## src/rtl/alu_execute_unit_if.sv

```systemverilog
// alu_execute_unit_if: operand/opcode request and result response handshake bundle
interface alu_execute_unit_if #(
  parameter int WIDTH   = 32,
  parameter int SHAMT_W = 5
);
  logic               in_valid;
  logic               in_ready;
  logic [3:0]         alu_operation;
  logic [WIDTH-1:0]   a;
  logic [WIDTH-1:0]   b;
  logic [SHAMT_W-1:0] shamt;
  logic               out_valid;
  logic               out_ready;
  logic [WIDTH-1:0]   result;
  logic               zero;
  logic               illegal_op;
  modport master (
    output in_valid, alu_operation, a, b, shamt, out_ready,
    input  in_ready, out_valid, result, zero, illegal_op
  );
  modport slave (
    input  in_valid, alu_operation, a, b, shamt, out_ready,
    output in_ready, out_valid, result, zero, illegal_op
  );
endinterface

```

## src/rtl/alu_execute_unit.sv

```systemverilog
// alu_execute_unit: handshaked execute stage, single-cycle logic/arith ops and 1-bit-per-cycle shifts
module alu_execute_unit #(
  parameter int WIDTH   = 32,
  parameter int SHAMT_W = 5
) (
  input logic             clk,
  input logic             reset,
  alu_execute_unit_if.slave bus
);
  typedef enum logic [1:0] {IDLE, SHIFT, DONE} state_t;
  state_t             r_state;
  logic [WIDTH-1:0]   r_shreg;
  logic [WIDTH-1:0]   r_result;
  logic [SHAMT_W-1:0] r_cnt;
  logic               r_left;
  logic               r_zero;
  logic               r_illegal;
  logic               r_out_valid;
  logic [WIDTH-1:0]   w_res;
  logic [WIDTH-1:0]   w_shift;
  logic               w_is_shift;
  logic               w_illegal;
  always_comb begin
    w_res = '0;
    case (bus.alu_operation)
      4'b0000: w_res = bus.a & bus.b;
      4'b0001: w_res = bus.a | bus.b;
      4'b0010: w_res = ~(bus.a | bus.b);
      4'b0011: w_res = bus.a + bus.b;
      4'b0100: w_res = bus.a - bus.b;
      4'b0101: w_res = bus.b << (WIDTH / 2);
      4'b0110, 4'b0111: w_res = bus.b;
      default: w_res = '0;
    endcase
  end
  assign w_illegal  = bus.alu_operation[3];
  assign w_is_shift = bus.alu_operation[3:1] == 3'b011;
  assign w_shift    = r_left ? r_shreg << 1 : r_shreg >> 1;
  assign bus.in_ready   = reset && r_state == IDLE;
  assign bus.out_valid  = r_out_valid;
  assign bus.result     = r_result;
  assign bus.zero       = r_zero;
  assign bus.illegal_op = r_illegal;
  always_ff @(posedge clk) begin
    if (!reset) begin
      r_state     <= IDLE;
      r_shreg     <= '0;
      r_cnt       <= '0;
      r_left      <= 1'b0;
      r_result    <= '0;
      r_zero      <= 1'b0;
      r_illegal   <= 1'b0;
      r_out_valid <= 1'b0;
    end else begin
      case (r_state)
        IDLE: if (bus.in_valid) begin
          if (w_is_shift && bus.shamt != '0) begin
            r_shreg <= bus.b;
            r_cnt   <= bus.shamt;
            r_left  <= bus.alu_operation[0];
            r_state <= SHIFT;
          end else begin
            r_result    <= w_res;
            r_zero      <= w_res == '0;
            r_illegal   <= w_illegal;
            r_out_valid <= 1'b1;
            r_state     <= DONE;
          end
        end
        SHIFT: begin
          r_shreg <= w_shift;
          r_cnt   <= r_cnt - SHAMT_W'(1);
          if (r_cnt == SHAMT_W'(1)) begin
            r_result    <= w_shift;
            r_zero      <= w_shift == '0;
            r_illegal   <= 1'b0;
            r_out_valid <= 1'b1;
            r_state     <= DONE;
          end
        end
        DONE: if (bus.out_ready) begin
          r_out_valid <= 1'b0;
          r_state     <= IDLE;
        end
        default: r_state <= IDLE;
      endcase
    end
  end
endmodule

```

## src/flat_wrapper.sv

```systemverilog
// flat-port wrapper written by rule: the top's interface ports become plain ports
module alu_execute_unit_flat 
#(
  parameter int WIDTH   = 32,
  parameter int SHAMT_W = 5
)
  (clk, reset, bus_in_valid, bus_alu_operation, bus_a, bus_b, bus_shamt, bus_out_ready, bus_in_ready, bus_out_valid, bus_result, bus_zero, bus_illegal_op);
  alu_execute_unit_if #(.WIDTH(WIDTH), .SHAMT_W(SHAMT_W)) bus_i ();
  input logic clk;
  input logic reset;
  input wire logic [$bits(bus_i.in_valid)-1:0] bus_in_valid;
  input wire logic [$bits(bus_i.alu_operation)-1:0] bus_alu_operation;
  input wire logic [$bits(bus_i.a)-1:0] bus_a;
  input wire logic [$bits(bus_i.b)-1:0] bus_b;
  input wire logic [$bits(bus_i.shamt)-1:0] bus_shamt;
  input wire logic [$bits(bus_i.out_ready)-1:0] bus_out_ready;
  output wire logic [$bits(bus_i.in_ready)-1:0] bus_in_ready;
  output wire logic [$bits(bus_i.out_valid)-1:0] bus_out_valid;
  output wire logic [$bits(bus_i.result)-1:0] bus_result;
  output wire logic [$bits(bus_i.zero)-1:0] bus_zero;
  output wire logic [$bits(bus_i.illegal_op)-1:0] bus_illegal_op;
  assign bus_i.in_valid = bus_in_valid;
  assign bus_i.alu_operation = bus_alu_operation;
  assign bus_i.a = bus_a;
  assign bus_i.b = bus_b;
  assign bus_i.shamt = bus_shamt;
  assign bus_i.out_ready = bus_out_ready;
  assign bus_in_ready = bus_i.in_ready;
  assign bus_out_valid = bus_i.out_valid;
  assign bus_result = bus_i.result;
  assign bus_zero = bus_i.zero;
  assign bus_illegal_op = bus_i.illegal_op;
  alu_execute_unit #(.WIDTH(WIDTH), .SHAMT_W(SHAMT_W)) u_core (.clk(clk), .reset(reset), .bus(bus_i));
endmodule
```

## config.mk

```make
export PLATFORM = asap7
export DESIGN_NAME = alu_execute_unit_flat
export DESIGN_NICKNAME = d
export VERILOG_FILES = /design/src/rtl/alu_execute_unit_if.sv /design/src/rtl/alu_execute_unit.sv /design/src/flat_wrapper.sv
export SDC_FILE = /design/constraint.sdc
export NUM_CORES = 1
export LEC_CHECK = 0
export BUFFER_PORTS_ARGS = -buffer_cell BUFx4_ASAP7_75t_R
export CAP_MARGIN = 5
export CORE_ASPECT_RATIO = 1.25
export CORE_MARGIN = 1.2
export CORE_UTILIZATION = 33
export CORNER = WC
export DETAILED_ROUTE_END_ITERATION = 7
export SLEW_MARGIN = 25
export SYNTH_ARGS = -nofsm -noshare
export SYNTH_HDL_FRONTEND = slang
export SYNTH_SLANG_ARGS = --single-unit
```

## constraint.sdc

```tcl
# times in ps, capacitances in fF
create_clock -name clk -period 2740 [get_ports clk]
set_clock_uncertainty 20 [all_clocks]
set_input_delay 548 -clock clk [delete_from_list [all_inputs] [get_ports clk]]
set_output_delay 548 -clock clk [all_outputs]
set_load 1 [all_outputs]
```

; ---- Word level (Yosys, flattened, before mapping)
; Cells that the tools add are included.
[totals]
reg_bits = 75
out_inout_bits = 36
elab_cells = 75
[classes]
add_sub_neg = 3
eq_ne = 16
muxes = 30
bitwise = 3
n_reduce_logical = 15
[op_table]
columns = op, count
row1 = case mux 32 bit (7 select lines), 1
row2 = two-way mux 32 bit, 6
row3 = case mux 32 bit (2 select lines), 2
row4 = logical NOT 32 bit, 2
row5 = adder 32 bit, 1
row6 = AND 32 bit, 1
row7 = NOT 32 bit, 1
row8 = bitwise OR 32 bit, 1
row9 = subtractor 32 bit, 1
row10 = equality test 4 x 3 -> 1 bit (second input constant), 4
row11 = two-way mux 1 bit, 10
row12 = two-way mux 5 bit, 2
row13 = case mux 5 bit (2 select lines), 1
row14 = AND reduction 3 bit, 3
row15 = equality test 4 x 2 -> 1 bit (second input constant), 2
row16 = two-way mux 2 bit, 4
row17 = != test 2 bit (second input constant), 4
row18 = case mux 2 bit (3 select lines), 1
row19 = equality test 5 x 1 -> 1 bit (second input constant), 1
row20 = AND reduction 5 bit, 1
row21 = nonzero test 5 bit, 1
row22 = subtractor 5 x 1 -> 5 bit (second input constant), 1
row23 = equality test 4 x 1 -> 1 bit (second input constant), 1
row24 = logical NOT 4 bit, 1
row25 = other kinds (12), 14

; ---- Depth between registers and ports, before layout
; Gate-level depths: netlist of run 1.
[logic_depth]
ltp_word = 7
depth_mapped = 21

; ---- Least setup slack after synthesis of run 1
; OpenSTA, ideal clock, no wires.
[synth_timing]
kind = input to register
startpoint = input bus_alu_operation[3]
endpoint = register u_core.r_zero, in the netlist u_core.bus.zero
setup_ps = 28.6
arrival_time_ps = 1495.2
t_required_ps = 2691.4
path_slack_ps = 1196.2
cell_stages = 21
path_buffers = 2
cell_sequence = BUFx3 > NOR3x1 > AND2x2 > BUFx2 > OAI21x1 > NAND2x1 > FAx1 > OR2x2 > AOI211x1 > AOI211x1 > AOI221x1 > OR4x1 > OA211x2 > OA211x2 > AOI211x1 > AND5x1 > AND4x1 > AND5x1 > AND5x1 > AND4x1 > AO31x2
[synth_via]
elab_chain_len = 7
elab_cells_between_ends = 18
classes_between = eq/ne: 9 / mux: 4 / reduce/logical: 5
[synth_rtl]
columns = element, line
row1 = start: declaration, flat_wrapper.sv:12  ; input wire logic [$bits(bus_i.alu_operation)-1:0] bus_alu_operation;
row2 = equality test 4 x 3 -> 1 bit, alu_execute_unit.sv:25  ; case (bus.alu_operation)
row3 = OR reduction 2 bit, alu_execute_unit.sv:25
row4 = case mux 32 bit (7 select lines), alu_execute_unit.sv:25
row5 = logical NOT 32 bit, alu_execute_unit.sv:64  ; r_zero <= w_res == '0;
row6 = two-way mux 1 bit, alu_execute_unit.sv:57  ; if (w_is_shift && bus.shamt != '0) begin
row7 = two-way mux 1 bit, alu_execute_unit.sv:56  ; IDLE: if (bus.in_valid) begin
row8 = case mux 1 bit (2 select lines), alu_execute_unit.sv:55  ; case (r_state)
row9 = end signal: assignment, alu_execute_unit.sv:51  ; r_zero <= 1'b0;
row10 = end signal: assignment, alu_execute_unit.sv:64
row11 = end signal: assignment, alu_execute_unit.sv:75  ; r_zero <= w_shift == '0;
row12 = end: declaration, alu_execute_unit.sv:16  ; logic r_zero;
; Parallel ways exist; a longest one is shown, timed or not. The select of a mux whose other input is x is not followed.
; A chain may end at the register's enable or synchronous reset.

; ---- Final worst setup path of run 1
[layout_timing]
startpoint = input bus_alu_operation[0]
endpoint = register u_core.r_zero, in the netlist u_core.bus.zero
[layout_via]
elab_chain_len = 7
elab_cells_between_ends = 14
classes_between = eq/ne: 7 / mux: 4 / reduce/logical: 3
[layout_rtl]
columns = element, line
row1 = equality test 4 x 3 -> 1 bit, alu_execute_unit.sv:25
row2 = OR reduction 2 bit, alu_execute_unit.sv:25
row3 = case mux 32 bit (7 select lines) *, alu_execute_unit.sv:25
row4 = logical NOT 32 bit *, alu_execute_unit.sv:64
row5 = two-way mux 1 bit *, alu_execute_unit.sv:57
row6 = two-way mux 1 bit *, alu_execute_unit.sv:56
row7 = case mux 1 bit (2 select lines) *, alu_execute_unit.sv:55
; Every way passes the cells marked *; elsewhere a longest branch is shown, timed or not. The select of a mux whose other input is x is not followed.

==> impl_metrics.env, run 1 <==
export IMPL_status="finished clean"
export IMPL_post_drt_wl_per_cell_um=2.997
export IMPL_drtAntennaViolNets=0
export IMPL_clk_path_buf_depth=2
export IMPL_cts_tree="done"
export IMPL_synth_area_um2=154.7
export IMPL_synth_compound_area_frac=0.3956
export IMPL_portBuffers=112
export IMPL_finalSetupTns_ps=0
export IMPL_cp_data_arrival_time_ps=1591
export IMPL_syn_nets=1452
export IMPL_wl_m3_um=2294
export IMPL_final_nets=1457
export IMPL_peakVddDrop_uv=291.9
export IMPL_final_util=0.3581
export IMPL_cts_setup_buffers=0
export IMPL_postSynthAreaPerCell_um2=0.1126
export IMPL_rr_startpoint="u_core.r_state[0]"
export IMPL_postCtsResizedCells=0
export IMPL_slew_headroom=0.3242
export IMPL_synth_xor_xnor_area_share=0.06596
export IMPL_h_tree_depth=3
export IMPL_hold_path_depth=1
export IMPL_grt_pass1_vias=11700
export IMPL_num_vias=13510
export IMPL_grtUsageTotal=0.09324
export IMPL_dp_cells=1540
export IMPL_dpl_hpwl_um=3672
export IMPL_die_area_um2=579.2
export IMPL_ys_seq_area_frac=0.1413
export IMPL_fin_crit_ps=1553
export IMPL_finalNonFillerCells=1562
export IMPL_net_switching_power_w=0.00003702
export IMPL_wl_m4_um=511
export IMPL_rr_endpoint="u_core.bus.zero"
export IMPL_wl_m2_um=1759
export IMPL_core_um2=463.3
export IMPL_yosys_register_bits=75
export IMPL_fin_crit_sh=0.5669
export IMPL_worstSkewPairLatency_ps=78
export IMPL_drt_wl_total_um=4681
export IMPL_hold_path_class="reg2reg"
export IMPL_max_freq_ghz=0.6438
export IMPL_netlist_instances=1374
export IMPL_worst_pin_slew_ps=216.3
export IMPL_synthSimpleGateAreaFrac=0.2667
export IMPL_r2r_setup_slack_ps=1922
export IMPL_syn_to_final_growth_pct=7.199
export IMPL_die_x_um=21.77
export IMPL_crit_fanout=31
export IMPL_ys_types=42
export IMPL_cap_violations=0
export IMPL_swShare=0.3416
export IMPL_slew_violations=0
export IMPL_nFillCells=2334
export IMPL_rows=89
export IMPL_critPathKind="in2reg"
export IMPL_synth_comb_area_leader="compound AO/OA/AOI/OAI gates"
export IMPL_worstRegToRegCells=13
export IMPL_drtIter0Drc=213
export IMPL_setup_viol_count_final=0
export IMPL_grt_ovfl_total=0
export IMPL_startpoint_type="primary input"
export IMPL_post_route_drc_count=0
export IMPL_holdPathEnd="u_core.bus.result[15]"
export IMPL_ios=113
export IMPL_drive_gt1_frac=0.4198
export IMPL_clock_power_share=0.221
export IMPL_die_height_um=26.61
export IMPL_seq_area_um2=21.87
export IMPL_dp_slack_ps=1023
export IMPL_finalHoldViolCount=0
export IMPL_endpoint_kind="flip-flop"
export IMPL_power_density_nw_per_um2=653.4
export IMPL_detail_route_first_pass_iterations=4
export IMPL_cts_clk_slew_worst_paths_ps=24
export IMPL_finalPower_w=0.0001084
export IMPL_combinationalPowerShare=0.501
export IMPL_crit_required_ps=2778
export IMPL_routabilityCongestion=0.6019
export IMPL_seqPwrFrac=0.278
export IMPL_cts_sink_count=75
export IMPL_grt_max_degree=62
export IMPL_ctsHoldBuffers=0
export IMPL_root_buffer="BUFx8"
export IMPL_vias_per_cell=8.652
export IMPL_min_from="u_core.bus.result[15]"
export IMPL_power_internal_w=0.00006937
export IMPL_yosys_area_share_adder=0.02846
export IMPL_cts_inserted_buffers=9
export IMPL_antenna_cells=0
export IMPL_timing_final_ws_setup_ps=1187
export IMPL_start_util=0.3340
export IMPL_ys_warn_count=1
export IMPL_multi_input_area_um2=117.1
export IMPL_power_leakage_nw=1984
export IMPL_grt_pass1_wl_um=6821
export IMPL_rsz0062_at_grt="false"
flip-flops by register name, indices dropped and copies added, names as in the netlist:
register and cells:
u_core.bus.result 32, u_core.r_shreg 32, u_core.r_cnt 5, u_core.r_state 2, u_core.bus.illegal_op 1, u_core.bus.out_valid 1
u_core.bus.zero 1, u_core.r_left 1
worst max-delay path by stage:
| stage | cells after the start | endpoint | start |
|---|---|---|---|
| after global placement | 20 | u_core.bus.zero | bus_alu_operation[0] |
| after CTS | 20 | u_core.bus.zero | bus_alu_operation[0] |
| after floorplan | 21 | u_core.bus.zero | bus_alu_operation[3] |
| after global routing | 20 | u_core.bus.zero | bus_alu_operation[0] |
| final | 20 | u_core.bus.zero | bus_alu_operation[0] |
| after detailed placement | 20 | u_core.bus.zero | bus_alu_operation[0] |
synthesized netlist by cell type (all sizes together):
cell type / instances / area [um^2]
OR4: 35 / 3.572
INV: 116 / 5.074
XOR2: 15 / 2.406
AO222: 3 / 0.5249
OR3: 41 / 3.587
OA211: 86 / 10.03
NOR3: 13 / 2.085
OR2: 41 / 3.587
AO31: 9 / 2.100
AOI211: 38 / 6.648
FA: 1 / 0.2041
AO32: 36 / 4.199
NAND2: 47 / 4.170
AO22: 23 / 3.018
AND3: 45 / 3.937
AOI221: 11 / 2.245
AO21: 133 / 11.65
AND5: 10 / 1.166
AOI22: 11 / 1.604
NOR2: 54 / 4.724
OAI21: 27 / 3.149
OA221: 1 / 0.2333
OA21: 66 / 6.736
OAI22: 5 / 0.7290
AND4: 24 / 2.449
OA31: 8 / 1.750
OA22: 3 / 0.4374
AO211: 4 / 0.9331
MAJ: 32 / 4.199
AND2: 116 / 10.15
AO221: 19 / 2.770
DFFHQN: 75 / 21.87
XNOR2: 48 / 7.800
NAND3: 2 / 0.3208
BUF: 142 / 10.72
AOI21: 21 / 2.449
OR5: 13 / 1.516
power by group through the flow:
stage	Clock, W	Combinational, W	Sequential, W
final	0.0000240	0.0000543	0.0000301
after CTS	0.0000242	0.0000539	0.0000301
after global routing	0.0000252	0.0000564	0.0000302
after detailed placement	0	0.0000538	0.0000309
after global placement	0	0.0000534	0.0000310
after floorplan	0	0.0000443	0.0000307
per-stage QoR:
stage	instance area [um^2]	hold WS [ps]
after global placement	161.8	73.20
after floorplan	154.7	62.34
after detailed placement	162.2	71.33
final	165.9	73.39
after global routing	165.9	76.67
after CTS	164.9	72.45
placed cells by master, fill, tap and decap left out, types with 19 or more instances in the layout:
| cell type | n |
|---|---|
| OR4x1 | 35 |
| OR2x2 | 41 |
| INVx1 | 114 |
| AO221x1 | 19 |
| OAI21x1 | 27 |
| AO21x1 | 132 |
| NOR2x1 | 54 |
| AOI21x1 | 21 |
| AO32x1 | 36 |
| OA211x2 | 86 |
| AND2x2 | 116 |
| NAND2x1 | 46 |
| OA21x2 | 66 |
| DFFHQNx1 | 75 |
| AND3x1 | 45 |
| AO22x1 | 23 |
| AND4x1 | 24 |
| AOI211x1 | 38 |
| BUFx4 | 112 |
| OR3x1 | 41 |
| MAJx2 | 32 |
| XNOR2x2 | 41 |
worst max-delay path, cell delays in order:
cell      delay [ps]
BUFx4             65
NOR3x1            66
AND2x2            77
OAI21x1           39
NAND2x1           27
FAx1              72
OR2x2             55
AOI211x1          16
AOI211x1          31
AOI221x1          35
OR4x1             77
OA211x2           65
OA211x2           55
AOI211x1          32
AND5x1            68
AND4x1            49
AND5x1            65
AND5x1            64
AND4x1            49
AO31x2            32
per-layer routing:
layer  global-route usage  share of wire
M7                      0              0
M6                      0              0
M5                0.01878          0.025
M4                0.02613           0.11
M3                 0.1921           0.49
M2                 0.2137           0.38
kinds of logic after synthesis:
logic type	count (synthesis)
xor+xnor	63
buf+inv	258
flops	75
simple gates	441
fa+ha+maj	33
compound gates	504
final cells by class:
class | instances | share of cell area
flip-flops and latches | 75 | 0.1318
multi-input cells | 1041 | 0.7058
inverters | 116 | 0.03076
clock inverters | 2 | 0.0008790
clock buffers | 14 | 0.01521
well taps | 178 | 0.03129
repair buffers | 136 | 0.08420
Power figures use the tool's default switching activity.
==> run 2, diff against run 1 <==
==> constraint.sdc (replaced) <==
# times in ps, capacitances in fF
create_clock -name clk -period 1600 [get_ports clk]
set_clock_uncertainty 20 [all_clocks]
set_input_delay 320 -clock clk [delete_from_list [all_inputs] [get_ports clk]]
set_output_delay 320 -clock clk [all_outputs]
set_load 1 [all_outputs]
==> impl_metrics.env, run 2 (synthesis gave the netlist of run 1 again) <==
export IMPL_crit_buf_inv=2
export IMPL_grtUsageTotal=0.09328
export IMPL_status="finished clean"
export IMPL_hold_path_class="reg2reg"
export IMPL_die_height_um=26.61
export IMPL_drtAntennaViolNets=0
export IMPL_layout_commonest_cell="AO21x1"
export IMPL_dpl_hpwl_um=3644
export IMPL_wl_m2_um=1746
export IMPL_wl_m4_um=517
export IMPL_routabilityCongestion=0.5950
export IMPL_syn_to_final_growth_pct=6.755
export IMPL_clock_power_share=0.225
export IMPL_finalPower_w=0.0001843
export IMPL_cap_violations=0
export IMPL_cp_data_arrival_time_ps=1355
export IMPL_critical_path_top_delay_family="simple AND/OR/NAND/NOR gates"
export IMPL_ctsHoldBuffers=0
export IMPL_post_drt_wl_per_cell_um=2.983
export IMPL_die_x_um=21.77
export IMPL_cts_sink_count=75
export IMPL_critPathKind="in2reg"
export IMPL_ios=113
export IMPL_endpoint_kind="flip-flop"
export IMPL_cts_tree="done"
export IMPL_postCtsResizedCells=0
export IMPL_worstSkewPairLatency_ps=78
export IMPL_hold_path_depth=1
export IMPL_wl_m3_um=2233
export IMPL_startpoint_type="primary input"
export IMPL_fin_crit_ps=1317
export IMPL_seqPwrFrac=0.279
export IMPL_fin_crit_sh=0.8230
export IMPL_max_stage_delay_ps=80
export IMPL_drtIter0Drc=255
export IMPL_power_internal_w=0.0001193
export IMPL_grt_max_degree=71
export IMPL_clk_path_buf_depth=2
export IMPL_setup_viol_count_final=0
export IMPL_grt_pass1_vias=11790
export IMPL_slew_headroom=0.3277
export IMPL_cp_depth=20
export IMPL_drt_wl_total_um=4641
export IMPL_cts_clk_slew_worst_paths_ps=23
export IMPL_detail_route_first_pass_iterations=4
export IMPL_finalHoldViolCount=0
export IMPL_vias_per_cell=8.724
export IMPL_max_freq_ghz=0.7594
export IMPL_layout_common_cells="AO21x1, AND2x2, INVx1"
export IMPL_worstPathCellList="BUFx4 -> NOR3x1 -> BUFx2 -> AO211x2 -> NAND2x1 -> FAx1 -> OR2x2 -> AOI211x1 -> AOI211x1 -> AOI221x1 -> OR4x1 -> OA211x2 -> OA211x2 -> AOI211x1 -> AND5x1 -> AND4x1 -> AND5x1 -> AND5x1 -> AND4x1 -> AO31x2"
export IMPL_power_density_nw_per_um2=1116
export IMPL_nFillCells=2354
export IMPL_num_vias=13580
export IMPL_slew_violations=0
export IMPL_root_buffer="BUFx8"
export IMPL_h_tree_depth=3
export IMPL_rows=89
export IMPL_post_route_drc_count=0
export IMPL_cts_inserted_buffers=9
export IMPL_swShare=0.3423
export IMPL_drive_gt1_frac=0.4173
export IMPL_grt_pass1_wl_um=6841
export IMPL_worstRegToRegCells=13
export IMPL_antenna_cells=0
export IMPL_crit_fanout=31
export IMPL_finalSetupTns_ps=0
export IMPL_core_um2=463.3
export IMPL_crit_required_ps=1638
export IMPL_net_switching_power_w=0.00006310
export IMPL_combinationalPowerShare=0.496
export IMPL_cts_setup_buffers=0
export IMPL_grt_ovfl_total=0
export IMPL_portBuffers=112
export IMPL_worst_pin_slew_ps=215.1
export IMPL_die_area_um2=579.2
export IMPL_power_leakage_nw=1961
export IMPL_peakVddDrop_uv=394.2
export IMPL_cp_slowest_cell="BUFx2"
export IMPL_rsz0062_at_grt="false"
export IMPL_start_util=0.3340
export IMPL_final_nets=1452
[run 2: through the flow]
step	hold slack (ps)	setup WS, ps	cells	instance area [um^2]	utilization
after floorplan	62.34	284.2	1374	154.7	-
after global placement	73.52	215.8	1539	162.0	0.3497
after detailed placement	71.32	202.8	1539	162.0	0.3497
after CTS	72.91	290.2	1554	164.7	0.3555
after global routing	78.53	260.1	1556	165.2	0.3566
final	73.64	283.2	1556	165.2	0.3566
[run 2: metal layers]
metal	vias up	part of all wire	track usage
M1	5010	-	-
M2	7485	0.38	0.2151
M3	963	0.48	0.1868
M4	113	0.11	0.02878
M5	2	0.030	0.02175
M6	2	0	0
M7	-	0.00065	0
[run 2: power by group through the flow]
stage                     registers, W  clock network (W)   logic, W
final                        0.0000514          0.0000416  0.0000914
after global placement       0.0000529                  0  0.0000902
after global routing         0.0000516          0.0000434  0.0000950
after CTS                    0.0000514          0.0000420  0.0000908
after detailed placement     0.0000529                  0  0.0000907
after floorplan              0.0000524                  0  0.0000748
[run 2: cell type report]
type / count / area [um^2] / area share
Multi-Input combinational cell: 1041 / 117.1 / 0.7087
Clock buffer: 13 / 2.537 / 0.01536
Inverter: 116 / 5.103 / 0.03089
Tap cell: 178 / 5.190 / 0.03142
Timing Repair Buffer: 131 / 13.27 / 0.08032
Sequential cell: 75 / 21.87 / 0.1324
Clock inverter: 2 / 0.1458 / 0.0008826
[run 2: worst paths after layout]
path	start	endpoint	slack (ps)
setup / recovery	bus_alu_operation[0]	u_core.bus.zero	283
setup reg to reg	u_core.r_state[0]	u_core.bus.zero	775
hold / removal	u_core.bus.result[15]	u_core.bus.result[15]	74
hold reg to reg	u_core.bus.result[15]	u_core.bus.result[15]	74
==> run 3, diff against run 2 <==
==> constraint.sdc (replaced) <==
# times in ps, capacitances in fF
create_clock -name clk -period 1070 [get_ports clk]
set_clock_uncertainty 20 [all_clocks]
set_input_delay 214 -clock clk [delete_from_list [all_inputs] [get_ports clk]]
set_output_delay 214 -clock clk [all_outputs]
set_load 1 [all_outputs]
==> impl_metrics.env, run 3 (synthesis gave the netlist of run 1 again) <==
export IMPL_status="finished clean"
export IMPL_postCtsResizedCells=0
export IMPL_layout_commonest_cell="BUFx2"
export IMPL_peakVddDrop_uv=718.9
export IMPL_clk_path_buf_depth=2
export IMPL_core_um2=463.3
export IMPL_post_drt_wl_per_cell_um=2.677
export IMPL_post_route_drc_count=0
export IMPL_worst_pin_slew_ps=220.1
export IMPL_grt_pass1_vias=12200
export IMPL_fin_crit_ps=1027
export IMPL_start_util=0.3340
export IMPL_portBuffers=112
export IMPL_die_height_um=26.61
export IMPL_grt_max_degree=53
export IMPL_final_util=0.3899
export IMPL_rsz0062_at_grt="false"
export IMPL_finalSetupTns_ps=0
export IMPL_swShare=0.3267
export IMPL_routabilityCongestion=0.6015
export IMPL_crit_fanout=4
export IMPL_drtAntennaViolNets=0
export IMPL_crit_buf_inv=1
export IMPL_max_freq_ghz=0.9739
export IMPL_dpl_hpwl_um=3803
export IMPL_cts_setup_buffers=0
export IMPL_worstPathCellList="BUFx4 -> NOR3x2 -> AND2x4 -> OAI21x1 -> NAND2x1 -> FAx1 -> OR2x2 -> AOI211x1 -> AOI211x1 -> AOI221x1 -> OR4x1 -> OA211x2 -> OA211x2 -> AOI211x1 -> AND5x1 -> AND4x1 -> AND5x1 -> AND5x1 -> AND4x1 -> AO31x2"
export IMPL_endpoint_kind="flip-flop"
export IMPL_startpoint_type="primary input"
export IMPL_clock_power_share=0.235
export IMPL_grt_ovfl_total=0
export IMPL_vias_per_cell=8.176
export IMPL_power_density_nw_per_um2=1640
export IMPL_slew_headroom=0.3121
export IMPL_drt_wl_total_um=4664
export IMPL_max_stage_delay_ps=71
export IMPL_drive_gt1_frac=0.4872
export IMPL_nFillCells=2359
export IMPL_cp_slowest_cell="OR4x1"
export IMPL_drtIter0Drc=273
export IMPL_cap_violations=0
export IMPL_detail_route_first_pass_iterations=4
export IMPL_dp_cells=1722
export IMPL_syn_to_final_growth_pct=16.73
export IMPL_cp_data_arrival_time_ps=1065
export IMPL_die_x_um=21.77
export IMPL_seqPwrFrac=0.259
export IMPL_antenna_cells=0
export IMPL_net_switching_power_w=0.00009676
export IMPL_cts_tree="done"
export IMPL_finalNonFillerCells=1742
export IMPL_cts_sink_count=75
export IMPL_num_vias=14240
export IMPL_cts_clk_slew_worst_paths_ps=23
export IMPL_worstSkewPairLatency_ps=78
export IMPL_crit_required_ps=1108
export IMPL_slew_violations=0
export IMPL_fin_crit_sh=0.9596
export IMPL_combinationalPowerShare=0.506
export IMPL_grt_pass1_wl_um=6955
export IMPL_critical_path_top_delay_family="simple AND/OR/NAND/NOR gates"
export IMPL_finalHoldViolCount=0
export IMPL_dpl_cell_area_um2=176.8
export IMPL_critPathKind="in2reg"
export IMPL_hold_path_class="reg2reg"
export IMPL_power_leakage_nw=2224
export IMPL_ctsHoldBuffers=0
export IMPL_power_internal_w=0.0001972
export IMPL_ios=113
export IMPL_cts_inserted_buffers=9
export IMPL_root_buffer="BUFx8"
export IMPL_h_tree_depth=3
export IMPL_rows=89
export IMPL_die_area_um2=579.2
export IMPL_setup_viol_count_final=0
export IMPL_final_nets=1637
export IMPL_design_area_um2=180.6
export IMPL_layout_common_cells="BUFx2, AO21x1, AND2x2"
export IMPL_holdWs_ps=69.60
export IMPL_grtUsageTotal=0.09397
==> run 3: cell count changes in the layout (fill, tap and decap cells not counted), moves of 2 or more <==
cell / before / now
BUFx3: 2 / 28
INVx3: 2 / 0
BUFx12f: 2 / 0
BUFx4f: 1 / 4
BUFx6f: 0 / 14
BUFx2: 14 / 158
==> run 3: worst paths after layout <==
check / start / endpoint / slack [ps] / cells past startpoint
setup / recovery: bus_alu_operation[0] / u_core.bus.zero / 43 / 20
hold / removal: u_core.bus.result[15] / u_core.bus.result[15] / 70 / 1
setup reg to reg: u_core.r_state[0] / u_core.bus.zero / 275 / 13
hold reg to reg: u_core.bus.result[15] / u_core.bus.result[15] / 70 / 1
==> run 3: final cells by class <==
cell class                 instances  area, um^2  area share
multi-input combinational       1041       117.3      0.6492
timing repair buffer             316       28.08      0.1555
inverter                         116       5.103     0.02825
tap                              178       5.190     0.02874
clock buffer                      16       3.120     0.01727
sequential                        75       21.87      0.1211
==> run 3: routing by layer <==
metal	GRT usage	wire length, um	vias to the layer above
M2	0.2232	1817	7863
M7	0	0	-
M1	-	-	5380
M3	0.1916	2253	920
M6	0	0	0
M5	0.02016	124	0
M4	0.01912	468	79
==> run 3: stage by stage <==
stage          setup slack (ps)  total power (W)
5_1_grt                   18.11        0.0003059
6_report                  43.20        0.0002962
3_5_place_dp             -46.43        0.0002281
2_1_floorplan            -73.52        0.0001897
4_1_cts                   41.07        0.0002962
3_3_place_gp             -43.17        0.0002272
==> run 3: power groups by stage <==
| stage | logic (W) | registers [W] | clock network (W) |
|---|---|---|---|
| 6_report | 0.000150 | 0.0000767 | 0.0000696 |
| 5_1_grt | 0.000157 | 0.0000770 | 0.0000724 |
| 4_1_cts | 0.000149 | 0.0000767 | 0.0000701 |
| 3_5_place_dp | 0.000149 | 0.0000789 | 0 |
| 3_3_place_gp | 0.000148 | 0.0000790 | 0 |
| 2_1_floorplan | 0.000111 | 0.0000782 | 0 |
